## src/rtl/uart_rx_controller.sv

```systemverilog
// UART receive sequencer: synchronises RxD, qualifies the start bit, samples each bit
// mid-period from the oversampling tick, drives the external shifter and checks parity/stop.
module uart_rx_controller #(
    parameter int OVERSAMPLE = 16,
    parameter int DATA_BITS  = 8,
    parameter int PARITY_EN  = 1,
    parameter int PARITY_ODD = 0
) (
    input  logic                 clk,
    input  logic                 reset,
    input  logic                 Rx_EN,
    input  logic                 RxD,
    input  logic                 Rx_sample_ENABLE,
    input  logic [DATA_BITS-1:0] Rx_PO,
    output logic                 Rx_SHIFT,
    output logic                 Rx_SI,
    output logic                 Rx_DATA_STATE,
    output logic [DATA_BITS-1:0] Rx_DATA,
    output logic                 Rx_VALID,
    output logic                 Rx_PERROR,
    output logic                 Rx_FERROR
);

    localparam int   CW       = $clog2(OVERSAMPLE);
    localparam int   BW       = $clog2(DATA_BITS + 1);
    localparam logic [CW-1:0] CNT_MAX  = CW'(OVERSAMPLE - 1);
    localparam logic [CW-1:0] CNT_HALF = CW'(OVERSAMPLE / 2 - 1);
    localparam logic [BW-1:0] BIT_LAST = BW'(DATA_BITS - 1);
    localparam logic ACC_INIT = (PARITY_ODD != 0);

    typedef enum logic [2:0] {IDLE, START, DATA, PARITY, STOP, DONE} state_t;

    state_t                state_q, state_d;
    logic [CW-1:0]         cnt_q, cnt_d;
    logic [BW-1:0]         bitcnt_q, bitcnt_d;
    logic                  acc_q, acc_d;
    logic                  perr_q, perr_d;
    logic                  ferr_q, ferr_d;
    logic                  rx_shift_q, rx_shift_d;
    logic                  rx_si_q, rx_si_d;
    logic                  rx_valid_q, rx_valid_d;
    logic                  rx_perror_q, rx_perror_d;
    logic                  rx_ferror_q, rx_ferror_d;
    logic [DATA_BITS-1:0]  rx_data_q, rx_data_d;
    logic                  rxd_meta_q, rxd_s_q;
    logic                  tick;

    assign tick = Rx_sample_ENABLE;

    always_ff @(posedge clk or posedge reset) begin
        if (reset) begin
            rxd_meta_q <= 1'b1;
            rxd_s_q    <= 1'b1;
        end else begin
            rxd_meta_q <= RxD;
            rxd_s_q    <= rxd_meta_q;
        end
    end

    always_comb begin
        state_d     = state_q;
        cnt_d       = cnt_q;
        bitcnt_d    = bitcnt_q;
        acc_d       = acc_q;
        perr_d      = perr_q;
        ferr_d      = ferr_q;
        rx_shift_d  = 1'b0;
        rx_si_d     = rx_si_q;
        rx_valid_d  = 1'b0;
        rx_perror_d = rx_perror_q;
        rx_ferror_d = rx_ferror_q;
        rx_data_d   = rx_data_q;
        if (!Rx_EN) begin
            // Abort: the registered shift pulse already issued still reaches the shifter.
            state_d  = IDLE;
            cnt_d    = '0;
            bitcnt_d = '0;
            acc_d    = 1'b0;
        end else begin
            case (state_q)
                IDLE: if (tick && !rxd_s_q) begin
                    state_d = START;
                    cnt_d   = '0;
                end
                START: if (tick) begin
                    if (cnt_q == CNT_HALF) begin
                        cnt_d = '0;
                        if (!rxd_s_q) begin
                            state_d  = DATA;
                            bitcnt_d = '0;
                            acc_d    = ACC_INIT;
                        end else begin
                            state_d = IDLE;
                        end
                    end else begin
                        cnt_d = cnt_q + CW'(1);
                    end
                end
                DATA: if (tick) begin
                    cnt_d = cnt_q + CW'(1);
                    if (cnt_q == CNT_MAX) begin
                        rx_shift_d = 1'b1;
                        rx_si_d    = rxd_s_q;
                        acc_d      = acc_q ^ rxd_s_q;
                        bitcnt_d   = bitcnt_q + BW'(1);
                        if (bitcnt_q == BIT_LAST) begin
                            state_d = (PARITY_EN != 0) ? PARITY : STOP;
                            perr_d  = 1'b0;
                            cnt_d   = '0;
                        end
                    end
                end
                PARITY: if (tick) begin
                    cnt_d = cnt_q + CW'(1);
                    if (cnt_q == CNT_MAX) begin
                        perr_d  = acc_q ^ rxd_s_q;
                        state_d = STOP;
                        cnt_d   = '0;
                    end
                end
                STOP: if (tick) begin
                    cnt_d = cnt_q + CW'(1);
                    if (cnt_q == CNT_MAX) begin
                        ferr_d  = ~rxd_s_q;
                        state_d = DONE;
                        cnt_d   = '0;
                    end
                end
                DONE: begin
                    rx_data_d   = Rx_PO;
                    rx_perror_d = perr_q;
                    rx_ferror_d = ferr_q;
                    rx_valid_d  = ~perr_q & ~ferr_q;
                    state_d     = IDLE;
                end
                default: state_d = IDLE;
            endcase
        end
    end

    always_ff @(posedge clk or posedge reset) begin
        if (reset) begin
            state_q     <= IDLE;
            cnt_q       <= '0;
            bitcnt_q    <= '0;
            acc_q       <= 1'b0;
            perr_q      <= 1'b0;
            ferr_q      <= 1'b0;
            rx_shift_q  <= 1'b0;
            rx_si_q     <= 1'b0;
            rx_valid_q  <= 1'b0;
            rx_perror_q <= 1'b0;
            rx_ferror_q <= 1'b0;
            rx_data_q   <= '0;
        end else begin
            state_q     <= state_d;
            cnt_q       <= cnt_d;
            bitcnt_q    <= bitcnt_d;
            acc_q       <= acc_d;
            perr_q      <= perr_d;
            ferr_q      <= ferr_d;
            rx_shift_q  <= rx_shift_d;
            rx_si_q     <= rx_si_d;
            rx_valid_q  <= rx_valid_d;
            rx_perror_q <= rx_perror_d;
            rx_ferror_q <= rx_ferror_d;
            rx_data_q   <= rx_data_d;
        end
    end

    assign Rx_SHIFT      = rx_shift_q;
    assign Rx_SI         = rx_si_q;
    assign Rx_VALID      = rx_valid_q;
    assign Rx_PERROR     = rx_perror_q;
    assign Rx_FERROR     = rx_ferror_q;
    assign Rx_DATA       = rx_data_q;
    assign Rx_DATA_STATE = (state_q == DATA);

endmodule
```

## config.mk

```make
export PLATFORM = asap7
export DESIGN_NAME = uart_rx_controller
export DESIGN_NICKNAME = d
export VERILOG_FILES = /design/src/rtl/uart_rx_controller.sv
export SDC_FILE = /design/constraint.sdc
export NUM_CORES = 1
export LEC_CHECK = 0
export BUFFER_PORTS_ARGS = -buffer_cell BUFx2_ASAP7_75t_R
export CORE_MARGIN = 0.5
export CORE_UTILIZATION = 33
export CORNER = TC
export DETAILED_ROUTE_END_ITERATION = 8
export PLACE_DENSITY = 0.56
export SKIP_LAST_GASP = 1
export SLEW_MARGIN = 15
export SYNTH_ARGS = -nofsm -noshare
export SYNTH_HDL_FRONTEND = slang
export SYNTH_SLANG_ARGS = --single-unit
```

## constraint.sdc

```tcl
# times in ps, capacitances in fF
create_clock -name clk -period 370 [get_ports clk]
set_input_delay 74 -clock clk [delete_from_list [all_inputs] [get_ports clk]]
set_output_delay 74 -clock clk [all_outputs]
set_load 0.5 [all_outputs]
```

### Word-level counts from Yosys, hierarchy flattened

Index checks and enable logic that the tools add are counted.

* reduce and logical (&&, ||, !) cells: 12
* add/sub/neg operators: 2
* equal/unequal tests: 27
* bitwise gates (word level): 5
* mux-type cells: 47

Operators with widths (count)
* 4-bit two-way mux: 15
* 3-bit two-way mux: 11
* 3-bit inequality test, second input constant: 9
* 4-bit one-hot mux with 4 select lines: 1
* 1-bit two-way mux: 15
* 3-bit one-hot mux with 5 select lines: 1
* 10-bit AND reduction: 1
* 3-bit by 2-bit inequality test with 1-bit output, second input constant: 3
* 4-bit by 1-bit adder with 4-bit output, second input constant: 2
* 4-bit by 3-bit == test with 1-bit output, second input constant: 2
* 4-bit one-hot mux with 2 select lines: 1
* 4-bit AND reduction: 2
* 7-bit AND reduction: 1
* 3-bit by 2-bit == test with 1-bit output, second input constant: 2
* 3-bit == test, second input constant: 2
* 2-bit inequality test, second input constant: 3
* 6-bit AND reduction: 1
* 5-bit by 2-bit inequality test with 1-bit output, second input constant: 1
* 5-bit AND reduction: 1
* 4-bit == test, second input constant: 1
* 2-bit by 1-bit inequality test with 1-bit output, second input constant: 2
* 1-bit one-hot mux with 2 select lines: 2
* 3-bit by 1-bit == test with 1-bit output, second input constant: 1
* 3-bit logical NOT: 1
* 10 further kinds: 12

* input bits: 13
* output and inout bits: 14
* register bits after elaboration: 29
* word-level logic and storage cells: 107

### Logic depth before layout (Yosys ltp)

Gate-level depths: netlist of the first run.

* word-level depth: 6
* depth in mapped cells: 7
* gate-level depth less buffers: 5

### Worst setup path before layout of the first run

Ideal clock, no wire load.

* path type: flip-flop to flip-flop
* start point: reg cnt_q[0]
* end point: reg ferr_q
* path slack: 100.7 ps
* stages on the path, launching flop included: 6
* path buffers: 0
* period minus slack after synthesis: 269.3 ps
* library setup time: 18.8 ps
* required time: 351.2 ps
* data arrival time: 250.5 ps
* path through: DFFASRHQNx1 OR4x1 OR3x1 OR4x1 NAND2x1 OA21x2

* cells in the longest elaborated chain, start to end: 2

Ends and longest elaborated chain
* start: declaration: line 34 `logic [CW-1:0] cnt_q, cnt_d;`
* start signal: assignment: line 157 `cnt_q <= cnt_d;`
* 4-bit == test: line 123 `if (cnt_q == CNT_MAX) begin`
* 4-bit AND reduction (no line)
* end signal: assignment: line 161 `ferr_q <= ferr_d;`
* end: declaration: line 38 `logic ferr_q, ferr_d;`

Every way passes these cells.
A chain may end at the register's enable or synchronous reset.

### Final worst setup path of the first run

* start point: reg state_q[1]
* end point: out Rx_DATA_STATE

* cells in the longest elaborated chain, start to end: 1

Ends and longest elaborated chain
* start: declaration: line 33 `state_t state_q, state_d;`
* start signal: assignment: line 156 `state_q <= state_d;`
* 3-bit by 2-bit == test with 1-bit output: line 177 `assign Rx_DATA_STATE = (state_q == DATA);`
* end: declaration: line 17 `output logic Rx_DATA_STATE,`

Every way passes these cells.

==> results of run 1 <==
[placed cells by master (no fill, tap or decap), types with 2 or more instances in the layout]
master,instances
AO31x2,3
NOR3x1,2
NAND3x1,2
OAI22x1,4
INVx1,28
XOR2x2,2
AOI21x1,3
AO32x1,2
OA21x2,19
AND3x1,9
OR4x1,2
AO21x1,5
AND2x2,2
NAND2x1,21
OR2x2,3
BUFx2,31
DFFASRHQNx1,29
TIEHIx1,29
AND4x1,6
OAI21x1,5
NOR2x1,4
OR3x1,8
BUFx3,5
[cell type report]
class	instances	share of cell area [%]
tie cells	29	4.211
inverters	29	4.259
multi-input cells	107	38.77
clock buffers	6	1.791
well taps	64	6.196
flip-flops and latches	29	36.50
repair buffers	31	7.744
clock inverters	2	0.5324
[worst reg2reg max path: stages, from the launching register on]
cell,delay [ps]
DFFASRHQNx1,90
BUFx3,36
XOR2x2,34
AND4x1,32
AOI221x1,39
NAND3x2,53
OAI22x1,21
[registers in the layout, summed over array words and instances, names as in the netlist, 3 cells and up]
name      flops
state_q       3
cnt_q         4
Rx_DATA       8
bitcnt_q      4
[path summary, 6_finish.rpt]
kind / to / slack (ps) / startpoint / cells after the start
max: Rx_DATA_STATE / 42 / state_q[1] / 3
min: rxd_meta_q / 17 / RxD / 1
max reg2reg: bitcnt_q[3] / 57 / state_q[0] / 6
min reg2reg: rxd_s_q / 45 / rxd_meta_q / 1
max in group asynchronous: cnt_q[2] / 249 / reset / 3
min in group asynchronous: bitcnt_q[2] / 34 / reset / 2
[metal layers]
layer | track usage (%) | wire length [um] | vias up
M5 | 2.016 | 12 | 0
M7 | 0 | 0 | -
M2 | 12.94 | 164 | 944
M4 | 1.760 | 25 | 23
M3 | 10.58 | 194 | 66
M6 | 0 | 0 | 0
M1 | - | - | 668
[cells by family (layout without fill, tap and decap cells)]
family | count (synthesis) | in the layout | synth area share, %
simple gates | 61 | 61 | 24.15
compound gates | 44 | 44 | 21.51
buf+inv | 38 | 68 | 8.675
flops | 29 | 29 | 44.20
xor+xnor | 2 | 2 | 1.290
other cells | 1 | 29 | 0.1758
[metrics by stage]
step,hold slack [ps],cell area (um^2),cells
after detailed placement,47.29,29.42,289
after global placement,46.70,29.42,289
after floorplan,46.63,26.10,203
after CTS,15.45,30.12,297
after global routing,12.62,30.12,297
final,17.42,30.12,297
[power by group]
group | total (W) | internal [W] | switching, W
combinational | 0.000194 | 0.000103 | 0.0000914
sequential | 0.000148 | 0.000113 | 0.0000345
clock | 0.0000599 | 0.0000251 | 0.0000348
total | 0.000402 | 0.000241 | 0.000161
==> reports/qor.yml, run 1 <==
run_status:
  status: "completed"
placement:
  portBuffers: 26
  place.gp.congestion: 0.5009
  dpl_worst_slack_ps: 65.48
  place_hpwl_um: 299.9
sta:
  skew_ps: 5.160
  setup_tns_ps: 0
  fmax_mhz: 3053
  setup_viol: 0
  hold_violations: 0
  fin_crit_sh_pct: 88.52
  slew_violations: 0
  rsz0062_at_grt: "no"
  layout_setup_ws_ps: 42.49
  worst_pin_slew_ps: 103.4
  slew_headroom_pct: 67.69
  period_needed_ps: 327.5
worst_setup_path:
  crit_buf_inv: 2
  slowest_stage: "DFFASRHQNx1"
  slowest_delay_ps: 104
  crit_fanout: 10
  critPathArrivalTime_ps: 254
  crit_chain: "INVx2 -> AND3x1 -> BUFx2"
  required_ps: 296
  path_delay_family: "flip-flops"
  start_kind: "flip-flop"
  end_kind: "output pin"
  worstSetupPathType: "reg -> out"
layout:
  multi_input_area_um2: 11.68
  diodes: 0
  syn_to_final_growth_pct: 21.10
  nFillCells: 417
  utilization_pct: 40.35
  regArea_um2: 10.99
  nets: 245
  layout-drive-gt1-share_pct: 30.90
power:
  leakage_nw: 19.46
  irDropWorstVdd_mv: 2.427
  total_power_w: 0.0004017
  p_per_area_nw_per_um2: 13330
synth:
  seq_area_frac_synth_pct: 44.20
  syn-instance-count: 175
  synth-main-ff-cell: "DFFASRHQNx1"
  ys_ff_latch: 29
  yosysTopAreaCellShare_pct: 44.20
  yosysMostFrequentCell: "DFFASRHQNx1"
  synth_area_um2: 24.87
  syn_avg_cell_area_um2: 0.1421
  synthArstFlopShare_pct: 100.0
  synth_cell_types: 29
  synthTopCellsByArea: "DFFASRHQNx1 (44%), OA21x2 (7.8%), NAND2x1 (7.4%), INVx1 (4.9%), AND3x1 (3.2%)"
  ys_top_cells_by_count: "DFFASRHQNx1 (29), INVx1 (28), NAND2x1 (21)"
  ys_warn_count: 1
  synth_area_leader_cell: "DFFASRHQNx1"
cts:
  cts.sink_count: 29
  clock-root-buffer: "BUFx2"
  cts_resized: 0
  postCtsSetupBuffers: 0
  cts_tree: "built"
  cts_buffers: 5
  clock_latency_ps: 52
  htreeDepth: 2
  clk_pin_slew_ps: 31
  clockBufferDepth: 2
  ctsHoldBuffers: 0
grt:
  track_usage_pct: 5.573
  overflow: 0
  grt_pass1_wl_um: 640
  grt_max_degree: 22
  grt_pass1_vias: 1460
floorplan:
  fp.dieArea_um2: 93.72
  coreArea_um2: 74.65
  ios: 27
  die_h_um: 9.681
  rows: 32
  initial_utilization_pct: 33.32
  die_x_um: 9.681
flow_run:
  drv_cap: 0
routing:
  drc: 0
  first_pass_iters: 3
  viasPerCell: 5.727
  drtIter0Drc: 63
  routed_wl_um: 397
  post_drt_wl_per_cell_um: 1.337
  vias: 1701
  postRouteAntennaNets: 0
hold_path:
  hold_path.class: "in -> reg"
Power figures use the tool's default switching activity.
==> inputs of run 2 (changes only) <==
--- a/config.mk
+++ b/config.mk
@@ -5,12 +5,13 @@
 export SDC_FILE = /design/constraint.sdc
 export NUM_CORES = 1
 export LEC_CHECK = 0
+export ABC_AREA = 1
 export BUFFER_PORTS_ARGS = -buffer_cell BUFx2_ASAP7_75t_R
 export CORE_MARGIN = 0.5
 export CORE_UTILIZATION = 33
 export CORNER = TC
 export DETAILED_ROUTE_END_ITERATION = 8
-export PLACE_DENSITY = 0.56
+export PLACE_DENSITY = 0.55
 export SKIP_LAST_GASP = 1
 export SLEW_MARGIN = 15
 export SYNTH_ARGS = -nofsm -noshare
==> run 2 against run 1 <==
Combinational power up 19%. Synthesized cell count increased by 25%. Worst hold slack better by 4.2 ps. Clock skew is 0.22 ps lower. Sequential cell count did not move. Utilization is 0.14 points higher. Critical path depth increased by 3. Clock-buffer cell count is 2 higher. First-iteration DRC count is 4.8% higher. Die area rose by 15%. Final cell count up 17%. Register-to-register slack got worse by 12 ps. Critical path type is now reg -> reg. Largest cell class unchanged.
==> reports/qor.yml, run 2 <==
run_status:
  status: "completed"  # unchanged
floorplan:
  initial_utilization_pct: 33.88  # was 33.32%
  die_x_um: 10.38  # was 9.681 um
  coreArea_um2: 85.76  # was 74.65 um^2
  fp.dieArea_um2: 107.8  # was 93.72 um^2
  rows: 34  # was 32
  ios: 27  # unchanged
  die_h_um: 10.38  # was 9.681 um
cts:
  clk_pin_slew_ps: 29  # was 31 ps
  ctsHoldBuffers: 0  # unchanged
  postCtsSetupBuffers: 0  # unchanged
  cts_resized: 0  # unchanged
  clock-root-buffer: "BUFx2"  # unchanged
  clock_latency_ps: 51  # was 52 ps
  cts.sink_count: 29  # unchanged
  cts_tree: "built"  # unchanged
  cts_buffers: 5  # unchanged
  clockBufferDepth: 2  # unchanged
  htreeDepth: 2  # unchanged
placement:
  place_hpwl_um: 404.4  # was 299.9 um
  place.gp.congestion: 0.5421  # was 0.5009
  portBuffers: 26  # unchanged
sta:
  period_needed_ps: 324.6  # was 327.5 ps
  slew_violations: 0  # unchanged
  slew_headroom_pct: 49.40  # was 67.69%
  fmax_mhz: 3081  # was 3053 MHz
  skew_ps: 4.940  # was 5.160 ps
  rsz0062_at_grt: "no"  # unchanged
  setup_viol: 0  # unchanged
  worst_pin_slew_ps: 161.9  # was 103.4 ps
  hold_violations: 0  # unchanged
  setup_tns_ps: 0  # unchanged
  fin_crit_sh_pct: 87.73  # was 88.52%
synth:
  synth-simple-area-share_pct: 35.22  # was 24.15%
  synthArstFlopShare_pct: 100.0  # unchanged
  synth_comb_area_leader: "simple AND/OR/NAND/NOR gates"  # unchanged
  synth_compound_area_share_pct: 17.41  # was 21.51%
  syn-instance-count: 218  # was 175
  synthTopCellsByArea: "DFFASRHQNx1 (38%), NOR2x1 (9.3%), NAND2x1 (6.6%), OAI21x1 (6.0%), INVx1 (5.6%)"  # was DFFASRHQNx1 (44%), OA21x2 (7.8%), NAND2x1 (7.4%), INVx1 (4.9%), AND3x1 (3.2%)
  ys_ff_latch: 29  # unchanged
  synth_fa_ha_area_share_pct: 0  # unchanged
  ys_top_cells_by_count: "INVx1 (37), NOR2x1 (31), DFFASRHQNx1 (29)"  # was DFFASRHQNx1 (29), INVx1 (28), NAND2x1 (21)
  synth_area_um2: 29.06  # was 24.87 um^2
  synth_xor_area_share_pct: 0.5519  # was 1.290%
  synth_cell_types: 25  # was 29
  synth-main-ff-cell: "DFFASRHQNx1"  # unchanged
  yosysMostFrequentCell: "INVx1"  # was DFFASRHQNx1
  syn_avg_cell_area_um2: 0.1333  # was 0.1421 um^2
  seq_area_frac_synth_pct: 37.83  # was 44.20%
  yosysTopAreaCellShare_pct: 37.83  # was 44.20%
  ys_warn_count: 1  # unchanged
  synth_area_leader_cell: "DFFASRHQNx1"  # unchanged
worst_setup_path:
  ff2ff_setup_slack_ps: 45  # was 57 ps
  crit_fanout: 7  # was 10
  required_ps: 415  # was 296 ps
  critPathArrivalTime_ps: 370  # was 254 ps
  worstSetupPathType: "reg -> reg"  # was reg -> out
  start_kind: "flip-flop"  # unchanged
  reg2reg_from: "state_q[2]"  # was state_q[0]
  worstReg2RegEnd: "acc_q"  # was bitcnt_q[3]
  end_kind: "flip-flop"  # was output pin
  rr_worst_depth: 6  # unchanged
routing:
  drc: 0  # unchanged
  vias: 1910  # was 1,701
  viasPerCell: 5.504  # was 5.727
  postRouteAntennaNets: 0  # unchanged
  post_drt_wl_per_cell_um: 1.464  # was 1.337 um
  first_pass_iters: 2  # was 3
  routed_wl_um: 508  # was 397 um
  drtIter0Drc: 66  # was 63
grt:
  track_usage_pct: 6.138  # was 5.573%
  grt_max_degree: 19  # was 22
  overflow: 0  # unchanged
  grt_pass1_vias: 1758  # was 1,460
  grt_pass1_wl_um: 845  # was 640 um
hold_path:
  hold_path_end: "rxd_meta_q"  # unchanged
  hold_start: "RxD"  # unchanged
  hold_path.class: "in -> reg"  # unchanged
  hold_path_depth: 1  # unchanged
layout:
  largest_reg_flops: 8  # unchanged
  utilization_pct: 40.50  # was 40.35%
  nets: 291  # was 245
  diodes: 0  # unchanged
  syn_to_final_growth_pct: 19.52  # was 21.10%
  nFillCells: 469  # was 417
  layout-drive-gt1-share_pct: 22.94  # was 30.90%
  final_cell_mix: "INVx1 (37), NOR2x1 (31), BUFx2 (31)"  # was BUFx2 (31), DFFASRHQNx1 (29), TIEHIx1 (29)
  final_common_cell: "INVx1"  # was BUFx2
power:
  irDropWorstVdd_mv: 2.406  # was 2.427 mV
  p_per_area_nw_per_um2: 12930  # was 13,330 nW/um^2
  leakage_nw: 22.98  # was 19.46 nW
flow_run:
  drv_cap: 0  # unchanged
## run 2: cell type report
class                           instances  area, um^2  share of cell area (%)
Tap cell                               68       1.983                   5.709
Timing Repair Buffer                   31       2.333                   6.717
Inverter                               39       1.779                   5.122
Tie cell                               29       1.268                   3.652
Multi-Input combinational cell        143       15.45                   44.50
Clock buffer                            8      0.9185                   2.645
Sequential cell                        29       10.99                   31.65
## run 2: per-stage QoR
stage | hold slack [ps] | setup WS [ps] | cells | instance area, um^2 | total power (W)
floorplan | 46.63 | 63.86 | 246 | 30.28 | 0.0003431
global placement | 47.12 | 48.89 | 339 | 33.81 | 0.0003755
detailed placement | 47.15 | 45.68 | 339 | 33.81 | 0.0003765
CTS | 21.00 | 47.00 | 347 | 34.73 | 0.0004514
global route | 18.10 | 37.59 | 347 | 34.73 | 0.0004668
finish | 21.65 | 45.38 | 347 | 34.73 | 0.0004492
## run 2: worst max path at each step
| stage | start | to | slack [ps] | depth (start not counted) |
|---|---|---|---|---|
| 2_1_floorplan | Rx_EN | state_q[2] | 64 | 9 |
| 3_3_place_gp | Rx_EN | state_q[2] | 49 | 8 |
| 3_5_place_dp | Rx_EN | state_q[2] | 46 | 8 |
| 4_1_cts | state_q[2] | acc_q | 47 | 6 |
| 5_1_grt | state_q[2] | bitcnt_q[2] | 38 | 6 |
| 6_report | state_q[2] | acc_q | 45 | 6 |
## run 2: power breakdown
| part | total [W] | switching (W) | internal, W |
|---|---|---|---|
| combinational | 0.000230 | 0.000139 | 0.0000906 |
| clock | 0.0000758 | 0.0000329 | 0.0000429 |
| sequential | 0.000143 | 0.0000224 | 0.000121 |
| total | 0.000449 | 0.000195 | 0.000255 |
## run 2: routing by layer
| layer | GRT usage, % | vias up | routed length (um) | part of all wire [%] |
|---|---|---|---|---|
| M7 | 0 | - | 0 | 0 |
| M6 | 0 | 0 | 0 | 0 |
| M5 | 1.817 | 0 | 10 | 2.0 |
| M4 | 2.385 | 14 | 49 | 9.6 |
| M3 | 11.21 | 93 | 237 | 47 |
| M2 | 14.75 | 1031 | 210 | 41 |
| M1 | - | 772 | - | - |
## run 2: critical path, stage by stage, from the launching register on
cell and delay (ps):
DFFASRHQNx1 94, NAND2x2 42, NOR2x2 31, AOI211x1 70, NOR2x2 45, AOI21x1 21
NOR2x1 14
## run 2: cell families (layout without fill, tap and decap cells)
kind of cell	after synthesis	after routing
AND/OR/NAND/NOR	95	95
AO/OA/AOI/OAI	47	47
XOR/XNOR	1	1
other	1	29
flip-flops	29	29
buffers and inverters	45	78
==> inputs of run 3 (changes only) <==
--- a/config.mk
+++ b/config.mk
@@ -8,10 +8,10 @@
 export ABC_AREA = 1
 export BUFFER_PORTS_ARGS = -buffer_cell BUFx2_ASAP7_75t_R
 export CORE_MARGIN = 0.5
-export CORE_UTILIZATION = 33
+export CORE_UTILIZATION = 59
 export CORNER = TC
 export DETAILED_ROUTE_END_ITERATION = 8
-export PLACE_DENSITY = 0.55
+export PLACE_DENSITY = 0.85
 export SKIP_LAST_GASP = 1
 export SLEW_MARGIN = 15
 export SYNTH_ARGS = -nofsm -noshare
==> run 3 against run 2 <==
Non-clock buffer count increased by 1. Sequential share of layout area increased by 0.40 points. Sequential cell count unchanged. Register-to-register slack improved by 19 ps. First-iteration DRC count decreased by 74%. Global-route usage increased by 3.6 points. Via count increased by 2.0%. Final area decreased by 1.3%. Maximum frequency increased by 3.4%. Clock power about the same. Total power decreased by 0.10%.
==> reports/qor.yml, run 3 (synthesized netlist as in run 2, its figures left out) <==
layout:
  syn_to_final_growth_pct: 18.01  # was 19.52%
  diodes: 0  # unchanged
  final_common_cell: "INVx1"  # unchanged
  layout-drive-gt1-share_pct: 23.21  # was 22.94%
  largest_reg_flops: 8  # unchanged
  nets: 292  # was 291
  final_cell_mix: "INVx1 (37), NOR2x1 (31), BUFx2 (31)"  # unchanged
worst_setup_path:
  critPathArrivalTime_ps: 240  # was 370 ps
  end_kind: "output pin"  # was flip-flop
  slowest_delay_ps: 92  # was 94 ps
  slowest_stage: "DFFASRHQNx1"  # unchanged
  required_ps: 296  # was 415 ps
  worstReg2RegEnd: "cnt_q[3]"  # was acc_q
  rr_worst_depth: 8  # was 6
  reg2reg_from: "state_q[2]"  # unchanged
  crit_fanout: 7  # unchanged
  ff2ff_setup_slack_ps: 64  # was 45 ps
  start_kind: "flip-flop"  # unchanged
  worstSetupPathType: "reg -> out"  # was reg -> reg
  crit_chain: "NAND2x2 -> NOR2x2 -> BUFx2"  # was NAND2x2 -> NOR2x2 -> AOI211x1 -> NOR2x2 -> AOI21x1 -> NOR2x1
power:
  switching_share_pct: 43.08  # was 43.32%
  p_sw_w: 0.0001933  # was 0.0001946 W
  irDropWorstVdd_mv: 3.189  # was 2.406 mV
  p_clk_share_pct: 16.8  # was 16.9%
  total_power_w: 0.0004488  # was 0.0004492 W
  leakage_nw: 23.09  # was 22.98 nW
  power_frac_comb_pct: 51.2  # about the same
  p_per_area_nw_per_um2: 13090  # was 12,930 nW/um^2
  p_int_w: 0.0002554  # was 0.0002546 W
  seq_power_share_pct: 32.0  # was 31.9%
placement:
  portBuffers: 26  # unchanged
  place_hpwl_um: 376.2  # was 404.4 um
  place.gp.congestion: 0.5038  # was 0.5421
run_status:
  status: "completed"  # unchanged
hold_path:
  hold_path_end: "rxd_meta_q"  # unchanged
  hold_start: "RxD"  # unchanged
  hold_path_depth: 1  # unchanged
  hold_path.class: "in -> reg"  # unchanged
grt:
  grt_pass1_wl_um: 795  # was 845 um
  grt_max_degree: 21  # was 19
  grt_pass1_vias: 1791  # was 1,758
  overflow: 0  # unchanged
  track_usage_pct: 9.705  # was 6.138%
routing:
  wl_m2_um: 164  # was 210 um
  drc: 0  # unchanged
  route.m3.wl_um: 237  # unchanged
  drtIter0Drc: 17  # was 66
  postRouteAntennaNets: 0  # unchanged
  post_drt_wl_per_cell_um: 1.400  # was 1.464 um
  dr_wl_m4_um: 53  # was 49 um
  viasPerCell: 5.906  # was 5.504
  routed_wl_um: 462  # was 508 um
  vias: 1949  # was 1,910
  first_pass_iters: 3  # was 2
cts:
  cts_resized: 0  # unchanged
  htreeDepth: 2  # unchanged
  clock-root-buffer: "BUFx2"  # unchanged
  postCtsSetupBuffers: 0  # unchanged
  clockBufferDepth: 2  # unchanged
  clk_pin_slew_ps: 30  # was 29 ps
  cts_tree: "built"  # unchanged
  ctsHoldBuffers: 0  # unchanged
  cts_buffers: 5  # unchanged
  cts.sink_count: 29  # unchanged
  clock_latency_ps: 52  # was 51 ps
floorplan:
  coreArea_um2: 47.02  # was 85.76 um^2
  rows: 25  # was 34
  die_h_um: 8.017  # was 10.38 um
  fp.dieArea_um2: 64.27  # was 107.8 um^2
  die_x_um: 8.017  # was 10.38 um
  initial_utilization_pct: 61.80  # was 33.88%
  ios: 27  # unchanged
sta:
  fin_crit_sh_pct: 84.84  # was 87.73%
  slew_headroom_pct: 68.05  # was 49.40%
  worst_pin_slew_ps: 102.2  # was 161.9 ps
  skew_ps: 5.764  # was 4.940 ps
  period_needed_ps: 313.9  # was 324.6 ps
  setup_tns_ps: 0  # unchanged
  setup_viol: 0  # unchanged
  fmax_mhz: 3186  # was 3081 MHz
  hold_violations: 0  # unchanged
  rsz0062_at_grt: "no"  # unchanged
  slew_violations: 0  # unchanged
flow_run:
  drv_cap: 0  # unchanged
## run 3: cell count changes in the layout (fill, tap and decap cells not counted), sizes merged
cell  delta
BUF      +1
## run 3: worst max-delay path, delay by kind of cell (launching register included)
kind	cells	cell delay, ps
DFF	1	92
and+or+nand+nor	2	70
buffers and inverters	1	27
## run 3: worst max-delay path by stage
| stage | start | end | cells after the start |
|---|---|---|---|
| after floorplan | Rx_EN | state_q[2] | 9 |
| after global placement | Rx_EN | state_q[2] | 8 |
| after detailed placement | Rx_EN | state_q[2] | 8 |
| after CTS | state_q[2] | Rx_DATA_STATE | 3 |
| after global routing | state_q[2] | Rx_DATA_STATE | 3 |
| final | state_q[2] | Rx_DATA_STATE | 3 |
## run 3: layout make-up
class,instances,area (um^2)
Multi-Input combinational cell,143,15.45
Fill cell,254,12.73
Sequential cell,29,10.99
Timing Repair Buffer,32,2.420
Inverter,39,1.779
Tap cell,50,1.458
Tie cell,29,1.268
Clock buffer,8,0.9185
## run 3: power by group through the flow
stage                     combinational, W  clock [W]  sequential, W
after floorplan                   0.000201          0       0.000142
after global placement            0.000227          0       0.000146
after detailed placement          0.000229          0       0.000146
after CTS                         0.000230  0.0000761       0.000144
after global routing              0.000241  0.0000789       0.000146
final                             0.000230  0.0000755       0.000144
## run 3: layer usage
layer | vias up | share of wire [%] | global-route usage [%]
M1 | 774 | - | -
M2 | 1040 | 35 | 22.00
M3 | 123 | 51 | 19.32
M4 | 12 | 11 | 3.659
M5 | 0 | 1.3 | 2.316
M6 | 0 | 0 | 0
M7 | - | 0 | 0
## run 3: per-stage QoR
step,hold WS (ps),worst slack (ps),area [um^2],std cells,util [%]
floorplan,46.63,63.86,30.28,246,-
global placement,46.99,53.80,33.37,322,70.98
detailed placement,47.19,49.28,33.37,322,70.98
CTS,18.16,54.46,34.29,330,72.93
global route,15.12,47.17,34.29,330,72.93
finish,17.80,56.08,34.29,330,72.93
